## config.mk

```make
export PLATFORM = asap7
export DESIGN_NAME = spi_reg_slave
export DESIGN_NICKNAME = d
export VERILOG_FILES = /design/src/rtl/spi_reg_slave.sv
export SDC_FILE = /design/constraint.sdc
export NUM_CORES = 1
export LEC_CHECK = 0
export ABC_CLOCK_PERIOD_IN_PS = 620
export BUFFER_PORTS_ARGS = -buffer_cell BUFx2_ASAP7_75t_R
export CAP_MARGIN = 10
export CORE_MARGIN = 1.5
export CORE_UTILIZATION = 37
export CORNER = TC
export CTS_CLUSTER_SIZE = 20
export DETAILED_ROUTE_END_ITERATION = 7
export RECOVER_POWER = 50
export SLEW_MARGIN = 10
export SYNTH_ARGS = -nofsm -noshare
export SYNTH_HDL_FRONTEND = slang
export SYNTH_SLANG_ARGS = --single-unit
```

## constraint.sdc

```tcl
# times in ps, capacitances in fF
create_clock -name clk_in -period 620 [get_ports clk_in]
set_input_delay 31 -clock clk_in [delete_from_list [all_inputs] [get_ports clk_in]]
set_output_delay 31 -clock clk_in [all_outputs]
set_load 0.5 [all_outputs]
```

## src/rtl/spi_reg_slave.sv

```systemverilog
// spi_reg_slave: SPI mode-0 slave exposing 128 byte registers, with VERSION readable at 0x42.
// Define SPI_BURST_EN to keep streaming data bytes with an auto-incrementing (mod 128) address.
module spi_reg_slave #(
   parameter logic [7:0] VERSION     = 8'h12,
   parameter int         SYNC_STAGES = 2
) (
   input  logic       clk_in,
   input  logic       rst_n,
   input  logic       sclk,
   input  logic       nss,
   input  logic       mosi,
   output logic       miso,
   output logic       wr_stb,
   output logic [6:0] wr_addr,
   output logic [7:0] wr_data,
   output logic       busy
);
   typedef enum logic [1:0] {IDLE, ADDR, DATA} state_t;
   state_t state, state_nxt;
   logic [SYNC_STAGES-1:0] sclk_sy, nss_sy, mosi_sy;
   logic sclk_q, nss_q, sclk_s, nss_s, mosi_s;
   logic sclk_rise, sclk_fall, nss_rise, nss_fall, nss_edge;
   logic [2:0] bit_cnt;
   logic [6:0] shift_in, addr, addr_inc;
   logic [7:0] frame, shift_out;
   logic wnr, done, byte_done, commit;
   logic [7:0] regs [128];
   logic [127:0] vld;

   assign sclk_s    = sclk_sy[SYNC_STAGES-1];
   assign nss_s     = nss_sy[SYNC_STAGES-1];
   assign mosi_s    = mosi_sy[SYNC_STAGES-1];
   assign sclk_rise = sclk_s & ~sclk_q;
   assign sclk_fall = ~sclk_s & sclk_q;
   assign nss_rise  = nss_s & ~nss_q;
   assign nss_fall  = ~nss_s & nss_q;
   assign nss_edge  = nss_rise | nss_fall;
   assign busy      = ~nss_s;
   assign frame     = {shift_in, mosi_s};
   assign addr_inc  = addr + 7'd1;
   assign byte_done = state == DATA && !done && sclk_rise && &bit_cnt && !nss_edge;
   assign commit    = byte_done && wnr && addr != 7'h42;

   // Registers never written since reset read as zero via the valid bits
   function automatic logic [7:0] rd(input logic [6:0] a);
      return (a == 7'h42) ? VERSION : (vld[a] ? regs[a] : 8'h00);
   endfunction

   always_ff @(posedge clk_in or negedge rst_n)
      if (!rst_n) begin
         sclk_sy <= '0;
         nss_sy  <= '1;
         mosi_sy <= '0;
         sclk_q  <= 1'b0;
         nss_q   <= 1'b1;
      end else begin
         sclk_sy <= {sclk_sy[SYNC_STAGES-2:0], sclk};
         nss_sy  <= {nss_sy[SYNC_STAGES-2:0], nss};
         mosi_sy <= {mosi_sy[SYNC_STAGES-2:0], mosi};
         sclk_q  <= sclk_s;
         nss_q   <= nss_s;
      end

   always_ff @(posedge clk_in or negedge rst_n)
      if (!rst_n) state <= IDLE;
      else state <= state_nxt;

   always_comb begin
      state_nxt = state;
      if (nss_rise) state_nxt = IDLE;
      else if (nss_fall) state_nxt = ADDR;
      else if (state == ADDR && sclk_rise && &bit_cnt) state_nxt = DATA;
   end

   always_ff @(posedge clk_in)
      if (commit) regs[addr] <= frame;

   always_ff @(posedge clk_in or negedge rst_n)
      if (!rst_n) begin
         bit_cnt   <= 3'd0;
         shift_in  <= 7'd0;
         shift_out <= 8'd0;
         addr      <= 7'd0;
         wnr       <= 1'b0;
         done      <= 1'b0;
         miso      <= 1'b0;
         wr_stb    <= 1'b0;
         wr_addr   <= 7'd0;
         wr_data   <= 8'd0;
         vld       <= '0;
      end else begin
         wr_stb <= commit;
         if (commit) begin
            vld[addr] <= 1'b1;
            wr_addr   <= addr;
            wr_data   <= frame;
         end
         if (nss_edge) begin
            bit_cnt   <= 3'd0;
            shift_in  <= 7'd0;
            shift_out <= 8'd0;
            done      <= 1'b0;
            miso      <= 1'b0;
         end else if (state == ADDR && sclk_rise) begin
            shift_in <= frame[6:0];
            bit_cnt  <= bit_cnt + 3'd1;
            if (&bit_cnt) begin
               wnr       <= frame[7];
               addr      <= frame[6:0];
               shift_out <= frame[7] ? 8'h00 : rd(frame[6:0]);
            end
         end else if (state == DATA && !done && sclk_rise) begin
            shift_in <= frame[6:0];
            bit_cnt  <= bit_cnt + 3'd1;
`ifdef SPI_BURST_EN
            if (byte_done) begin
               addr      <= addr_inc;
               shift_out <= wnr ? 8'h00 : rd(addr_inc);
            end
`else
            if (byte_done) done <= 1'b1;
`endif
         end else if (state == DATA && sclk_fall) begin
            miso      <= (wnr || done) ? 1'b0 : shift_out[7];
            shift_out <= {shift_out[6:0], 1'b0};
         end
      end
endmodule

```

==> Implementation_results.wiki, run 1 <==
{| class="wikitable"
! Metric !! Value
|-
| Global placer's final weighted congestion || 0.5598
|-
| CP Data Required Time || between 600 and 700 ps
|-
| Arrival time at the worst endpoint || 655 ps
|-
| Fraction of the mapped netlist area in compound gates || 0.2399
|-
| Routed Wire Length || 19480 um
|-
| Die Area || 2582 um2
|-
| X dimension of the die || 50.81 um
|-
| Worst max-slew margin expressed relative to the limit || -0.7407
|-
| Class of the most critical hold timing path || in -> async
|-
| Number of gates resized after CTS || 0
|-
| Clk root buf || BUFx16f
|-
| Setup skew after layout || 10.64 ps
|-
| Critical path class || reg -> reg
|-
| Failing checks || max-capacitance violations, max-slew violations
|-
| Antenna cells || 0
|-
| Time the final worst path needs with I/O delays and setup || around 580 ps
|-
| Floorplan core area || 2271 um2
|-
| Sum of overflow across all layers after global routing || 0
|-
| Post-DP HPWL || 11450 um
|-
| Post-Syn Area || 845.7 um2
|-
| Via count of the first global-routing pass || roughly 46000
|-
| Multi-input combinational cell area || 396.1 um2
|-
| Total length of routed M4 wires || 1489 um
|-
| Layout filler cell count || 10290
|-
| Transition time at the pin with the least slew margin || between 500 and 600 ps
|-
| Sum of negative setup slack || 0 ps
|-
| Drt wl/cell || approximately 3 um
|-
| Final #Nets || 6040
|-
| Clock transition at the register clock pins on the worst setup and hold paths after CTS || 17 ps
|-
| Share of layout cells above drive strength 1 || 0.3525
|-
| Max cap viols || 1
|-
| Mapped Cells || 6276
|-
| Count of cell types in the netlist || 43
|-
| Number of placed instances, taps included || 6379
|-
| Area occupied by registers || 365.3 um2
|-
| Largest vdd supply drop || 0.003087 V
|-
| Final setup violation count || 0
|-
| H-tree depth || 3
|-
| Total DRC errors in the routed layout || 0
|-
| Clock buffer depth || 3
|-
| Result of the run || finished, violations left
|-
| Tot GR Track Use || 0.08702
|-
| M2 wire length || 8114 um
|-
| Quantity of I/O buffers inserted on ports || 22
|-
| Routed vias/inst || 8.373
|-
| Startpoint type of the worst setup path || flip-flop
|-
| Maximum clock rate || between 1500 and 2000 MHz
|-
| Xor/xnor share of the synthesized area || 0.0003793
|-
| Initial core utilization || 0.3724
|-
| Slew Viols, Final || 155
|-
| Tcrit/Tclk final || 0.9408
|-
| Cell depth of the worst flop-to-flop path || 12
|-
| Cell Chain, Critical Path || BUFx10, BUFx24, BUFx24, AND2x2, AO21x1, OA211x2, NOR2x1, AO32x1, AO21x1, AOI221x1, OR3x1, AOI22x1
|-
| Main synth FF type || DFFHQNx1
|-
| Clock insertion delay at the later pin of the skew report || between 90 and 100 ps
|-
| Nature of the critical path endpoint || flip-flop
|-
| RSZ-0062 raised after global routing || no
|-
| DRT Pass-1 Iters || 4
|-
| Area share of and/or/nand/nor cells after synthesis || 0.2285
|-
| Total M3 wirelength after detailed routing || roughly 9500 um
|-
| Final hold violation count || 0
|-
| Fraction of registers with async set/reset || 0.1519
|-
| Clock tree from TritonCTS || done
|-
| Syn-to-layout area delta || 0.3689%
|-
| Global-route wire length before repair || 28370 um
|-
| Largest net degree at the start of global routing || 171
|-
| Cell Count, Final, Fillers Out || 6520
|-
| Main combinational cell family by area after synthesis || compound AO/OA/AOI/OAI gates
|-
| TritonCTS buffer count || 70
|-
| DRC violation total after the first TritonRoute iteration || about 1000
|-
| Total vias in the final route || 54600
|-
| Total of flip-flops plus latches after synthesis || between 1000 and 1500
|-
| Number of clock sinks seen by CTS || 1198
|-
| Height of the die || 50.81 um
|-
| Static leakage || 0.8636 uW
|-
| Worst path slowest cell || DFFASRHQNx1
|-
| Sequential cell area fraction in the yosys report || 0.4319
|-
| Number of warning messages in the yosys log || 2
|-
| Largest incremental delay on the critical path || between 90 and 100 ps
|-
| Number of top-level pins || 23
|-
| Site Rows || 176
|-
| Remaining number of nets flagged by the antenna check after routing || 0
|-
| Average cell area after synthesis || roughly 0.13 um2
|-
| Post-synthesis share of cell area spent on full adders, half adders and majority gates || 0
|-
| Cell area power density || 5552 nW/um2
|-
| Critical path fanouts, max || slightly below 90
|}
[what timing repair did]
action	4_1_cts	5_1_grt
hold buffers	22	0
hold endpoints to repair	56	0
setup buffers	0	0
[synthesized netlist by cell type (6+ instances only)]
| cell | number | area share |
|---|---|---|
| DFFHQNx1 | 1016 | 0.35 |
| NAND2x2 | 49 | 0.0084 |
| AO221x1 | 23 | 0.0040 |
| AOI21x1 | 18 | 0.0025 |
| OA211x2 | 406 | 0.056 |
| OR5x1 | 19 | 0.0026 |
| OR2x2 | 150 | 0.016 |
| AND2x2 | 179 | 0.019 |
| AND3x1 | 13 | 0.0013 |
| AO21x1 | 214 | 0.022 |
| NOR2x1 | 22 | 0.0023 |
| BUFx12f | 57 | 0.018 |
| AOI211x1 | 18 | 0.0037 |
| BUFx2 | 363 | 0.031 |
| OR4x2 | 6 | 0.00083 |
| AOI22x1 | 22 | 0.0038 |
| DFFASRHQNx1 | 182 | 0.082 |
| BUFx6f | 115 | 0.020 |
| AOI221x1 | 7 | 0.0017 |
| BUFx3 | 54 | 0.0056 |
| AO33x2 | 14 | 0.0024 |
| AO32x1 | 14 | 0.0019 |
| OAI21x1 | 57 | 0.0079 |
| OA21x2 | 1092 | 0.13 |
| INVx1 | 408 | 0.021 |
| OR4x1 | 60 | 0.0072 |
| NAND2x1 | 1518 | 0.16 |
| OR3x1 | 127 | 0.013 |
| BUFx4f | 26 | 0.0036 |
[per-layer routing]
metal,share of wire,vias up,GRT usage
M1,-,20020,-
M2,0.42,31700,0.2167
M3,0.49,2650,0.1782
M4,0.076,232,0.01521
M5,0.018,0,0.01229
M6,0,0,0
M7,0,-,0
[final timing paths]
check / endpoint / slack [ps] / from
worst min register to register: nss_sy[1] / 47 / nss_sy[0]
min in group clk_in: mosi_sy[0] / 36 / mosi
worst max-delay path: shift_out[6] / 37 / mosi_sy[1]
max in group asynchronous: nss_sy[0] / 262 / rst_n
worst min-delay path: vld[108] / 35 / rst_n
worst max register to register: shift_out[6] / 37 / mosi_sy[1]
[stage by stage]
step	worst slack [ps]	cell area [um2]	hold slack (ps)	power (uW)	utilization
final	36.69	848.8	34.85	4713	0.3738
after global routing	9.966	848.8	26.07	4807	0.3738
after CTS	103.5	848.2	1.871	4724	0.3735
after detailed placement	117.1	811.3	36.52	2720	0.3572
after global placement	116.1	811.3	36.44	2720	0.3572
after floorplan	199.7	853.6	4.332	2619	-
[kinds of logic after synthesis]
family	Yosys count
XOR/XNOR	2
AO/OA/AOI/OAI	1897
other	1
buffers and inverters	1025
flip-flops	1198
AND/OR/NAND/NOR	2153
[power by group]
part	switching, uW	internal, uW	leakage (uW)
Sequential	8.25	2140	0.241
Combinational	317	192	0.567
Clock	820	1230	0.0554
Total	1150	3570	0.864
[cells in the final DEF, fill, tap and decap left out, types with 8 or more instances in the layout]
| cell type | n |
|---|---|
| OR5x1 | 19 |
| BUFx24 | 69 |
| AO33x2 | 14 |
| NOR2x1 | 22 |
| BUFx3 | 40 |
| AND2x2 | 179 |
| BUFx6f | 21 |
| OA211x2 | 406 |
| AND3x1 | 13 |
| OR4x1 | 66 |
| BUFx10 | 8 |
| AO21x1 | 214 |
| OR3x1 | 129 |
| INVx1 | 401 |
| AO32x1 | 14 |
| DFFHQNx1 | 1016 |
| BUFx2 | 83 |
| AOI21x1 | 18 |
| AOI22x1 | 22 |
| OR2x2 | 151 |
| AO221x1 | 23 |
| TIEHIx1 | 182 |
| AOI211x1 | 18 |
| NAND2x1 | 1518 |
| OA21x2 | 1092 |
| OAI21x1 | 57 |
| NAND2x2 | 49 |
| BUFx16f | 9 |
| DFFASRHQNx1 | 182 |
[final cells by class]
class / count / area share
multi-input cells: 4052 / 0.4666
flip-flops and latches: 1198 / 0.4303
clock buffers: 112 / 0.04073
inverters: 410 / 0.02154
repair buffers: 121 / 0.01541
well taps: 441 / 0.01515
tie cells: 182 / 0.009378
clock inverters: 4 / 0.0008588
[registers in the layout, summed over array words and instances (netlist names), 3 cells and up]
signal	cells
vld	128
wr_data	8
shift_in	7
addr	7
wr_addr	7
bit_cnt	3
regs	1016
shift_out	8
[critical path, delay by kind of cell (launching register included)]
family	cells	cell delay [ps]
and+or+nand+nor	3	100
DFF	1	100
buffers and inverters	3	126
AOI/OAI and AO/OA	6	153
Power figures use the tool's default switching activity.
==> run 2, diff against run 1 <==
Settings changed: REMOVE_ABC_BUFFERS set to 1.
==> Implementation_results.wiki, run 2 (synthesis gave the netlist of run 1 again) <==
{| class="wikitable"
! Metric !! Value
|-
| Result of the run || finished, violations left (unchanged)
|-
| Failing checks || max-slew violations (was max-capacitance violations, max-slew violations)
|-
| Cell Count, Final, Fillers Out || 6530 (was 6520)
|-
| Sum of overflow across all layers after global routing || 0 (unchanged)
|-
| Quantity of I/O buffers inserted on ports || 22 (unchanged)
|-
| Largest vdd supply drop || 0.003619 V (was 0.003087 V)
|-
| Post-DP HPWL || 11960 um (was 11450 um)
|-
| Die Area || 2582 um2 (unchanged)
|-
| Largest incremental delay on the critical path || 111 ps (was 100 ps)
|-
| Number of clock sinks seen by CTS || 1198 (unchanged)
|-
| Clock transition at the register clock pins on the worst setup and hold paths after CTS || 15 ps (was 17 ps)
|-
| Time the final worst path needs with I/O delays and setup || 590.2 ps (was 583.3 ps)
|-
| Number of top-level pins || 23 (unchanged)
|-
| Total DRC errors in the routed layout || 0 (unchanged)
|-
| Max cap viols || 0 (was 1)
|-
| Transition time at the pin with the least slew margin || 412.5 ps (was 557.0 ps)
|-
| Setup skew after layout || 12.23 ps (was 10.64 ps)
|-
| Most used cells in the layout excluding fill and tap cells || NAND2x1, OA21x2, DFFHQNx1, OA211x2, INVx1 (unchanged)
|-
| Top flop regs || regs x1016, vld x128 (unchanged)
|-
| Nature of the critical path endpoint || flip-flop (unchanged)
|-
| Worst setup slack after layout || 29.78 ps (was 36.69 ps)
|-
| Initial core utilization || 0.3724 (unchanged)
|-
| Tot GR Track Use || 0.08787 (was 0.08702)
|-
| H-tree depth || 3 (unchanged)
|-
| Syn-to-layout area delta || 0.5638% (was 0.3689%)
|-
| Global placer's final weighted congestion || 0.5744 (was 0.5598)
|-
| Cell Chain, Critical Path || BUFx10, OR2x2, OA211x2, AOI211x1, OR4x1, AO32x1, AND4x1, AOI21x1, OR3x1, AOI22x1 (was BUFx10, BUFx24, BUFx24, AND2x2, AO21x1, OA211x2, NOR2x1, AO32x1, AO21x1, AOI221x1, OR3x1, AOI22x1)
|-
| Final hold violation count || 0 (unchanged)
|-
| Class of the most critical hold timing path || in -> reg (was in -> async)
|-
| Startpoint type of the worst setup path || flip-flop (unchanged)
|-
| Routed Wire Length || 19660 um (was 19480 um)
|-
| Total vias in the final route || 54750 (was 54600)
|-
| Floorplan core area || 2271 um2 (unchanged)
|-
| Cell area power density || 5567 nW/um2 (was 5552 nW/um2)
|-
| Global-route wire length before repair || 28540 um (was 28370 um)
|-
| Antenna cells || 0 (unchanged)
|-
| Post-Place Worst Slack || 82.40 ps (was 117.1 ps)
|-
| Share of layout cells above drive strength 1 || 0.3538 (was 0.3525)
|-
| TritonCTS buffer count || 71 (was 70)
|-
| Routed vias/inst || 8.384 (was 8.373)
|-
| Worst path slowest cell || DFFASRHQNx1 (unchanged)
|-
| Most common library cell in the layout ignoring fill and taps || NAND2x1 (unchanged)
|-
| Site Rows || 176 (unchanged)
|-
| DRC violation total after the first TritonRoute iteration || 1133 (was 1016)
|-
| Clock insertion delay at the later pin of the skew report || 101 ps (was 99 ps)
|-
| Arrival time at the worst endpoint || 662 ps (was 655 ps)
|-
| Slew Viols, Final || 78 (was 155)
|-
| Remaining number of nets flagged by the antenna check after routing || 0 (unchanged)
|-
| DRT Pass-1 Iters || 4 (unchanged)
|-
| Tcrit/Tclk final || 0.9520 (was 0.9408)
|-
| Final setup violation count || 0 (unchanged)
|-
| Static leakage || 0.8665 uW (was 0.8636 uW)
|-
| Share of the core filled with cells || 0.3745 (was 0.3738)
|-
| Largest net degree at the start of global routing || 149 (was 171)
|-
| Clock tree from TritonCTS || done (unchanged)
|-
| Register with the highest flop count || regs (unchanged)
|-
| Drt wl/cell || 3.010 um (was 2.987 um)
|-
| Worst max-slew margin expressed relative to the limit || -0.2889 (was -0.7407)
|-
| CP Data Required Time || 692 ps (was 691 ps)
|-
| Final #Nets || 6044 (was 6040)
|-
| Clk root buf || BUFx16f (unchanged)
|-
| Number of placed instances, taps included || 6385 (was 6379)
|-
| Number of buffers and inverters on the critical path || 1 (was 3)
|-
| Critical path class || reg -> reg (unchanged)
|-
| Flip-flop count of the largest register after layout || 1016 (unchanged)
|-
| Category of cells accounting for the largest share of critical-path delay || simple AND/OR/NAND/NOR gates (was compound AO/OA/AOI/OAI gates)
|-
| Clock buffer depth || 3 (unchanged)
|-
| X dimension of the die || 50.81 um (unchanged)
|-
| RSZ-0062 raised after global routing || no (unchanged)
|-
| Maximum clock rate || 1694 MHz (was 1714 MHz)
|-
| Postcts setup bufs || 0 (unchanged)
|-
| Height of the die || 50.81 um (unchanged)
|-
| Critical path fanouts, max || 97 (was 88)
|-
| Via count of the first global-routing pass || 46170 (was 46010)
|}
run 2: cell types whose count changed in the layout (fill, tap and decap cells not counted), sizes merged:
cell | before | now
INV | 413 | 416
CKINVDC | 1 | 3
BUF | 233 | 238
run 2: power breakdown:
part / switching (uW) / total (uW) / leakage [uW] / internal, uW
Combinational: 317 / 511 / 0.569 / 194
Clock: 841 / 2070 / 0.0561 / 1230
Sequential: 9.51 / 2150 / 0.241 / 2140
run 2: final timing paths:
check / start / end / slack [ps] / cells after the start
worst min register to register: sclk_sy[0] / sclk_sy[1] / 47 / 1
max in group asynchronous: rst_n / vld[100] / 428 / 5
worst max-delay path: mosi_sy[1] / shift_out[6] / 30 / 10
worst max register to register: mosi_sy[1] / shift_out[6] / 30 / 10
min in group asynchronous: rst_n / vld[81] / 47 / 6
worst min-delay path: sclk / sclk_sy[0] / 22 / 6
run 2: tightest hold or removal path: stages:
cell	delay, ps
BUFx2	15
BUFx2	17
BUFx2	17
BUFx2	17
BUFx2	17
BUFx2	18
run 2: final cells by class:
cell class / instances / area, um2
Sequential cell: 1198 / 365.3
Inverter: 410 / 18.33
Clock inverter: 9 / 1.910
Timing Repair Buffer: 124 / 13.53
Fill cell: 10320 / 1421
Tap cell: 441 / 12.86
Tie cell: 182 / 7.961
Clock buffer: 114 / 34.42
Multi-Input combinational cell: 4052 / 396.2
run 2: repair_timing:
action                                  CTS  global route
hold endpoints to repair                 62             0
endpoints found under the setup margin    0             0
hold buffers                             21             0
resized for setup                         0             0
run 2: metrics by stage:
stage | power, uW | hold WS (ps) | instance area, um2 | setup TNS, ps
CTS | 4750 | 2.276 | 850.5 | 0
detailed placement | 2725 | 36.50 | 812.6 | 0
floorplan | 2652 | 4.332 | 787.7 | -1173230
finish | 4734 | 22.16 | 850.5 | 0
global route | 4831 | 12.92 | 850.5 | 0
global placement | 2725 | 36.41 | 812.2 | 0
run 2: layer usage:
layer  global-route usage  routed length, um
M4                0.02028               1746
M6                      0                  0
M5                0.01054                283
M2                 0.2223               8283
M3                 0.1747               9341
M7                      0                  0
==> run 3, diff against run 2 <==
Settings changed: PLACE_DENSITY set to 0.5.
==> Implementation_results.wiki, run 3 (synthesis gave the netlist of run 1 again) <==
{| class="wikitable"
! Metric !! Value
|-
| Worst R2R End || shift_out[6] (unchanged)
|-
| Cell Count, Final, Fillers Out || 6539 (was 6530)
|-
| Routed vias/inst || 8.317 (was 8.384)
|-
| Clk root buf || BUFx16f (unchanged)
|-
| Floorplan core area || 2271 um2 (unchanged)
|-
| Worst max-slew margin expressed relative to the limit || -0.2902 (was -0.2889)
|-
| Final setup violation count || 0 (unchanged)
|-
| Class of the most critical hold timing path || in -> reg (unchanged)
|-
| TritonCTS buffer count || 73 (was 71)
|-
| Height of the die || 50.81 um (unchanged)
|-
| Startpoint type of the worst setup path || flip-flop (unchanged)
|-
| Via count of the first global-routing pass || 45480 (was 46170)
|-
| Post-Place Worst Slack || 97.44 ps (was 82.40 ps)
|-
| Total DRC errors in the routed layout || 0 (unchanged)
|-
| Worst Hold Depth || 6 (unchanged)
|-
| Number of buffers and inverters on the critical path || 2 (was 1)
|-
| Launching instance or port of the critical path || mosi_sy[1] (unchanged)
|-
| Global-route wire length before repair || 30000 um (was 28540 um)
|-
| DRT Pass-1 Iters || 5 (was 4)
|-
| Power, Total || 4814 uW (was 4734 uW)
|-
| Largest incremental delay on the critical path || 112 ps (was 111 ps)
|-
| Cell Chain, Critical Path || BUFx10, BUFx10, OR2x2, OA211x2, AOI211x1, NOR2x1, OAI21x1, AND3x1, AOI21x1, OR3x1, AOI22x1 (was BUFx10, OR2x2, OA211x2, AOI211x1, OR4x1, AO32x1, AND4x1, AOI21x1, OR3x1, AOI22x1)
|-
| X dimension of the die || 50.81 um (unchanged)
|-
| Routed Wire Length || 21120 um (was 19660 um)
|-
| Worst setup slack after layout || 50.38 ps (was 29.78 ps)
|-
| Cell occurring most often along the worst timing path || BUFx10
|-
| Slew Viols, Final || 96 (was 78)
|-
| Clock tree from TritonCTS || done (unchanged)
|-
| Site Rows || 176 (unchanged)
|-
| Max cap viols || 0 (unchanged)
|-
| Critical path fanouts, max || 66 (was 97)
|-
| Clock insertion delay at the later pin of the skew report || 99 ps (was 101 ps)
|-
| Flip-flop count of the largest register after layout || 1016 (unchanged)
|-
| Tot GR Track Use || 0.09435 (was 0.08787)
|-
| Critical path class || reg -> reg (unchanged)
|-
| Register with the highest flop count || regs (unchanged)
|-
| Total length of routed M4 wires || 1418 um (was 1746 um)
|-
| Number of top-level pins || 23 (unchanged)
|-
| Cell area power density || 5653 nW/um2 (was 5567 nW/um2)
|-
| Syn-to-layout area delta || 0.6982% (was 0.5638%)
|-
| Most used cells in the layout excluding fill and tap cells || NAND2x1, OA21x2, DFFHQNx1, OA211x2, INVx1 (unchanged)
|-
| Remaining number of nets flagged by the antenna check after routing || 0 (unchanged)
|-
| Setup skew after layout || 9.755 ps (was 12.23 ps)
|-
| Antenna cells || 0 (unchanged)
|-
| Startpoint of the worst hold path || mosi (was sclk)
|-
| Final hold violation count || 0 (unchanged)
|-
| Category of cells accounting for the largest share of critical-path delay || simple AND/OR/NAND/NOR gates (unchanged)
|-
| Die Area || 2582 um2 (unchanged)
|-
| Hold Path Sink || mosi_sy[0] (was sclk_sy[0])
|-
| Area post-placement || 812.7 um2 (was 812.6 um2)
|-
| Quantity of I/O buffers inserted on ports || 22 (unchanged)
|-
| Worst-case register-to-register setup slack || 50 ps (was 30 ps)
|-
| Largest net degree at the start of global routing || 107 (was 149)
|-
| Share of layout cells above drive strength 1 || 0.3545 (was 0.3538)
|-
| Summed area of non-filler cells in the final layout || 851.6 um2 (was 850.5 um2)
|-
| Top flop regs || regs x1016, vld x128 (unchanged)
|-
| Number of clock sinks seen by CTS || 1198 (unchanged)
|-
| Maximum clock rate || 1756 MHz (was 1694 MHz)
|-
| Drt wl/cell || 3.230 um (was 3.010 um)
|-
| Nature of the critical path endpoint || flip-flop (unchanged)
|-
| Failing checks || max-slew violations (unchanged)
|-
| Time the final worst path needs with I/O delays and setup || 569.6 ps (was 590.2 ps)
|-
| Arrival time at the worst endpoint || 641 ps (was 662 ps)
|-
| DRC violation total after the first TritonRoute iteration || 1227 (was 1133)
|-
| Sum of overflow across all layers after global routing || 0 (unchanged)
|-
| Transition time at the pin with the least slew margin || 412.9 ps (was 412.5 ps)
|-
| Most common library cell in the layout ignoring fill and taps || NAND2x1 (unchanged)
|-
| Largest vdd supply drop || 0.003728 V (was 0.003619 V)
|-
| Tcrit/Tclk final || 0.9187 (was 0.9520)
|-
| Total vias in the final route || 54380 (was 54750)
|-
| Global placer's final weighted congestion || 0.5614 (was 0.5744)
|-
| Final #Nets || 6054 (was 6044)
|-
| Cell depth of the worst flop-to-flop path || 11 (was 10)
|-
| Initial core utilization || 0.3724 (unchanged)
|-
| M2 wire length || 9539 um (was 8283 um)
|-
| Static leakage || 0.8681 uW (was 0.8665 uW)
|-
| H-tree depth || 3 (unchanged)
|-
| Critical register-to-register path startpoint || mosi_sy[1] (unchanged)
|-
| CP Data Required Time || 691 ps (was 692 ps)
|-
| RSZ-0062 raised after global routing || no (unchanged)
|-
| Post-DP HPWL || 12590 um (was 11960 um)
|-
| Result of the run || finished, violations left (unchanged)
|-
| Number of placed instances, taps included || 6392 (was 6385)
|-
| Total M3 wirelength after detailed routing || 9904 um (was 9341 um)
|-
| Clock transition at the register clock pins on the worst setup and hold paths after CTS || 16 ps (was 15 ps)
|-
| Worst path slowest cell || DFFASRHQNx1 (unchanged)
|-
| Layout filler cell count || 10710 (was 10320)
|-
| Clock buffer depth || 3 (unchanged)
|}
==> run 3: worst reg2reg max path: stages, from the launching register on <==
cell and delay, ps:
DFFASRHQNx1 112, BUFx10 64, BUFx10 70, OR2x2 77, OA211x2 36, AOI211x1 18, NOR2x1 26, OAI21x1 17
AND3x1 38, AOI21x1 32, OR3x1 38, AOI22x1 16
==> run 3: area by class of cell <==
class / count / area (um2) / area share
Clock buffer: 115 / 36.23 / 0.04254
Timing Repair Buffer: 132 / 13.63 / 0.01601
Tap cell: 441 / 12.86 / 0.01510
Multi-Input combinational cell: 4052 / 396.2 / 0.4652
Tie cell: 182 / 7.961 / 0.009348
Sequential cell: 1198 / 365.3 / 0.4289
Clock inverter: 9 / 1.181 / 0.001387
Inverter: 410 / 18.28 / 0.02147
==> run 3: metal layers <==
metal  track usage  part of all wire  vias to the layer above
M1               -                 -                    20050
M2          0.2451              0.45                    31960
M3          0.1859              0.47                     2193
M4         0.01735             0.067                      183
M5         0.01116             0.012                        0
M6               0                 0                        0
M7               0                 0                        -
==> run 3: repair_timing <==
action / CTS / global route
setup buffers: 0 / 0
setup endpoints to repair: 0 / 0
hold buffers: 22 / 0
endpoints found under the hold margin: 66 / 0
==> run 3: power breakdown <==
group / leakage (uW) / internal, uW / switching, uW
Combinational: 0.568 / 192 / 326
Clock: 0.0587 / 1290 / 847
Sequential: 0.241 / 2140 / 9.24
Total: 0.868 / 3630 / 1180
==> run 3: how the worst max path moves through the flow <==
stage | slack, ps | to | cells after the start
2_1_floorplan | -5601 | shift_out[1] | 9
3_3_place_gp | 98 | shift_out[6] | 11
3_5_place_dp | 97 | shift_out[6] | 11
4_1_cts | 92 | shift_out[6] | 11
5_1_grt | 40 | shift_out[6] | 11
6_report | 50 | shift_out[6] | 11
==> run 3: metrics by stage <==
stage	setup TNS [ps]	util	hold slack [ps]
floorplan	-1173230	-	4.332
global placement	0	0.3579	36.70
detailed placement	0	0.3579	36.60
CTS	0	0.3751	2.435
global route	0	0.3750	15.16
finish	0	0.3750	20.27
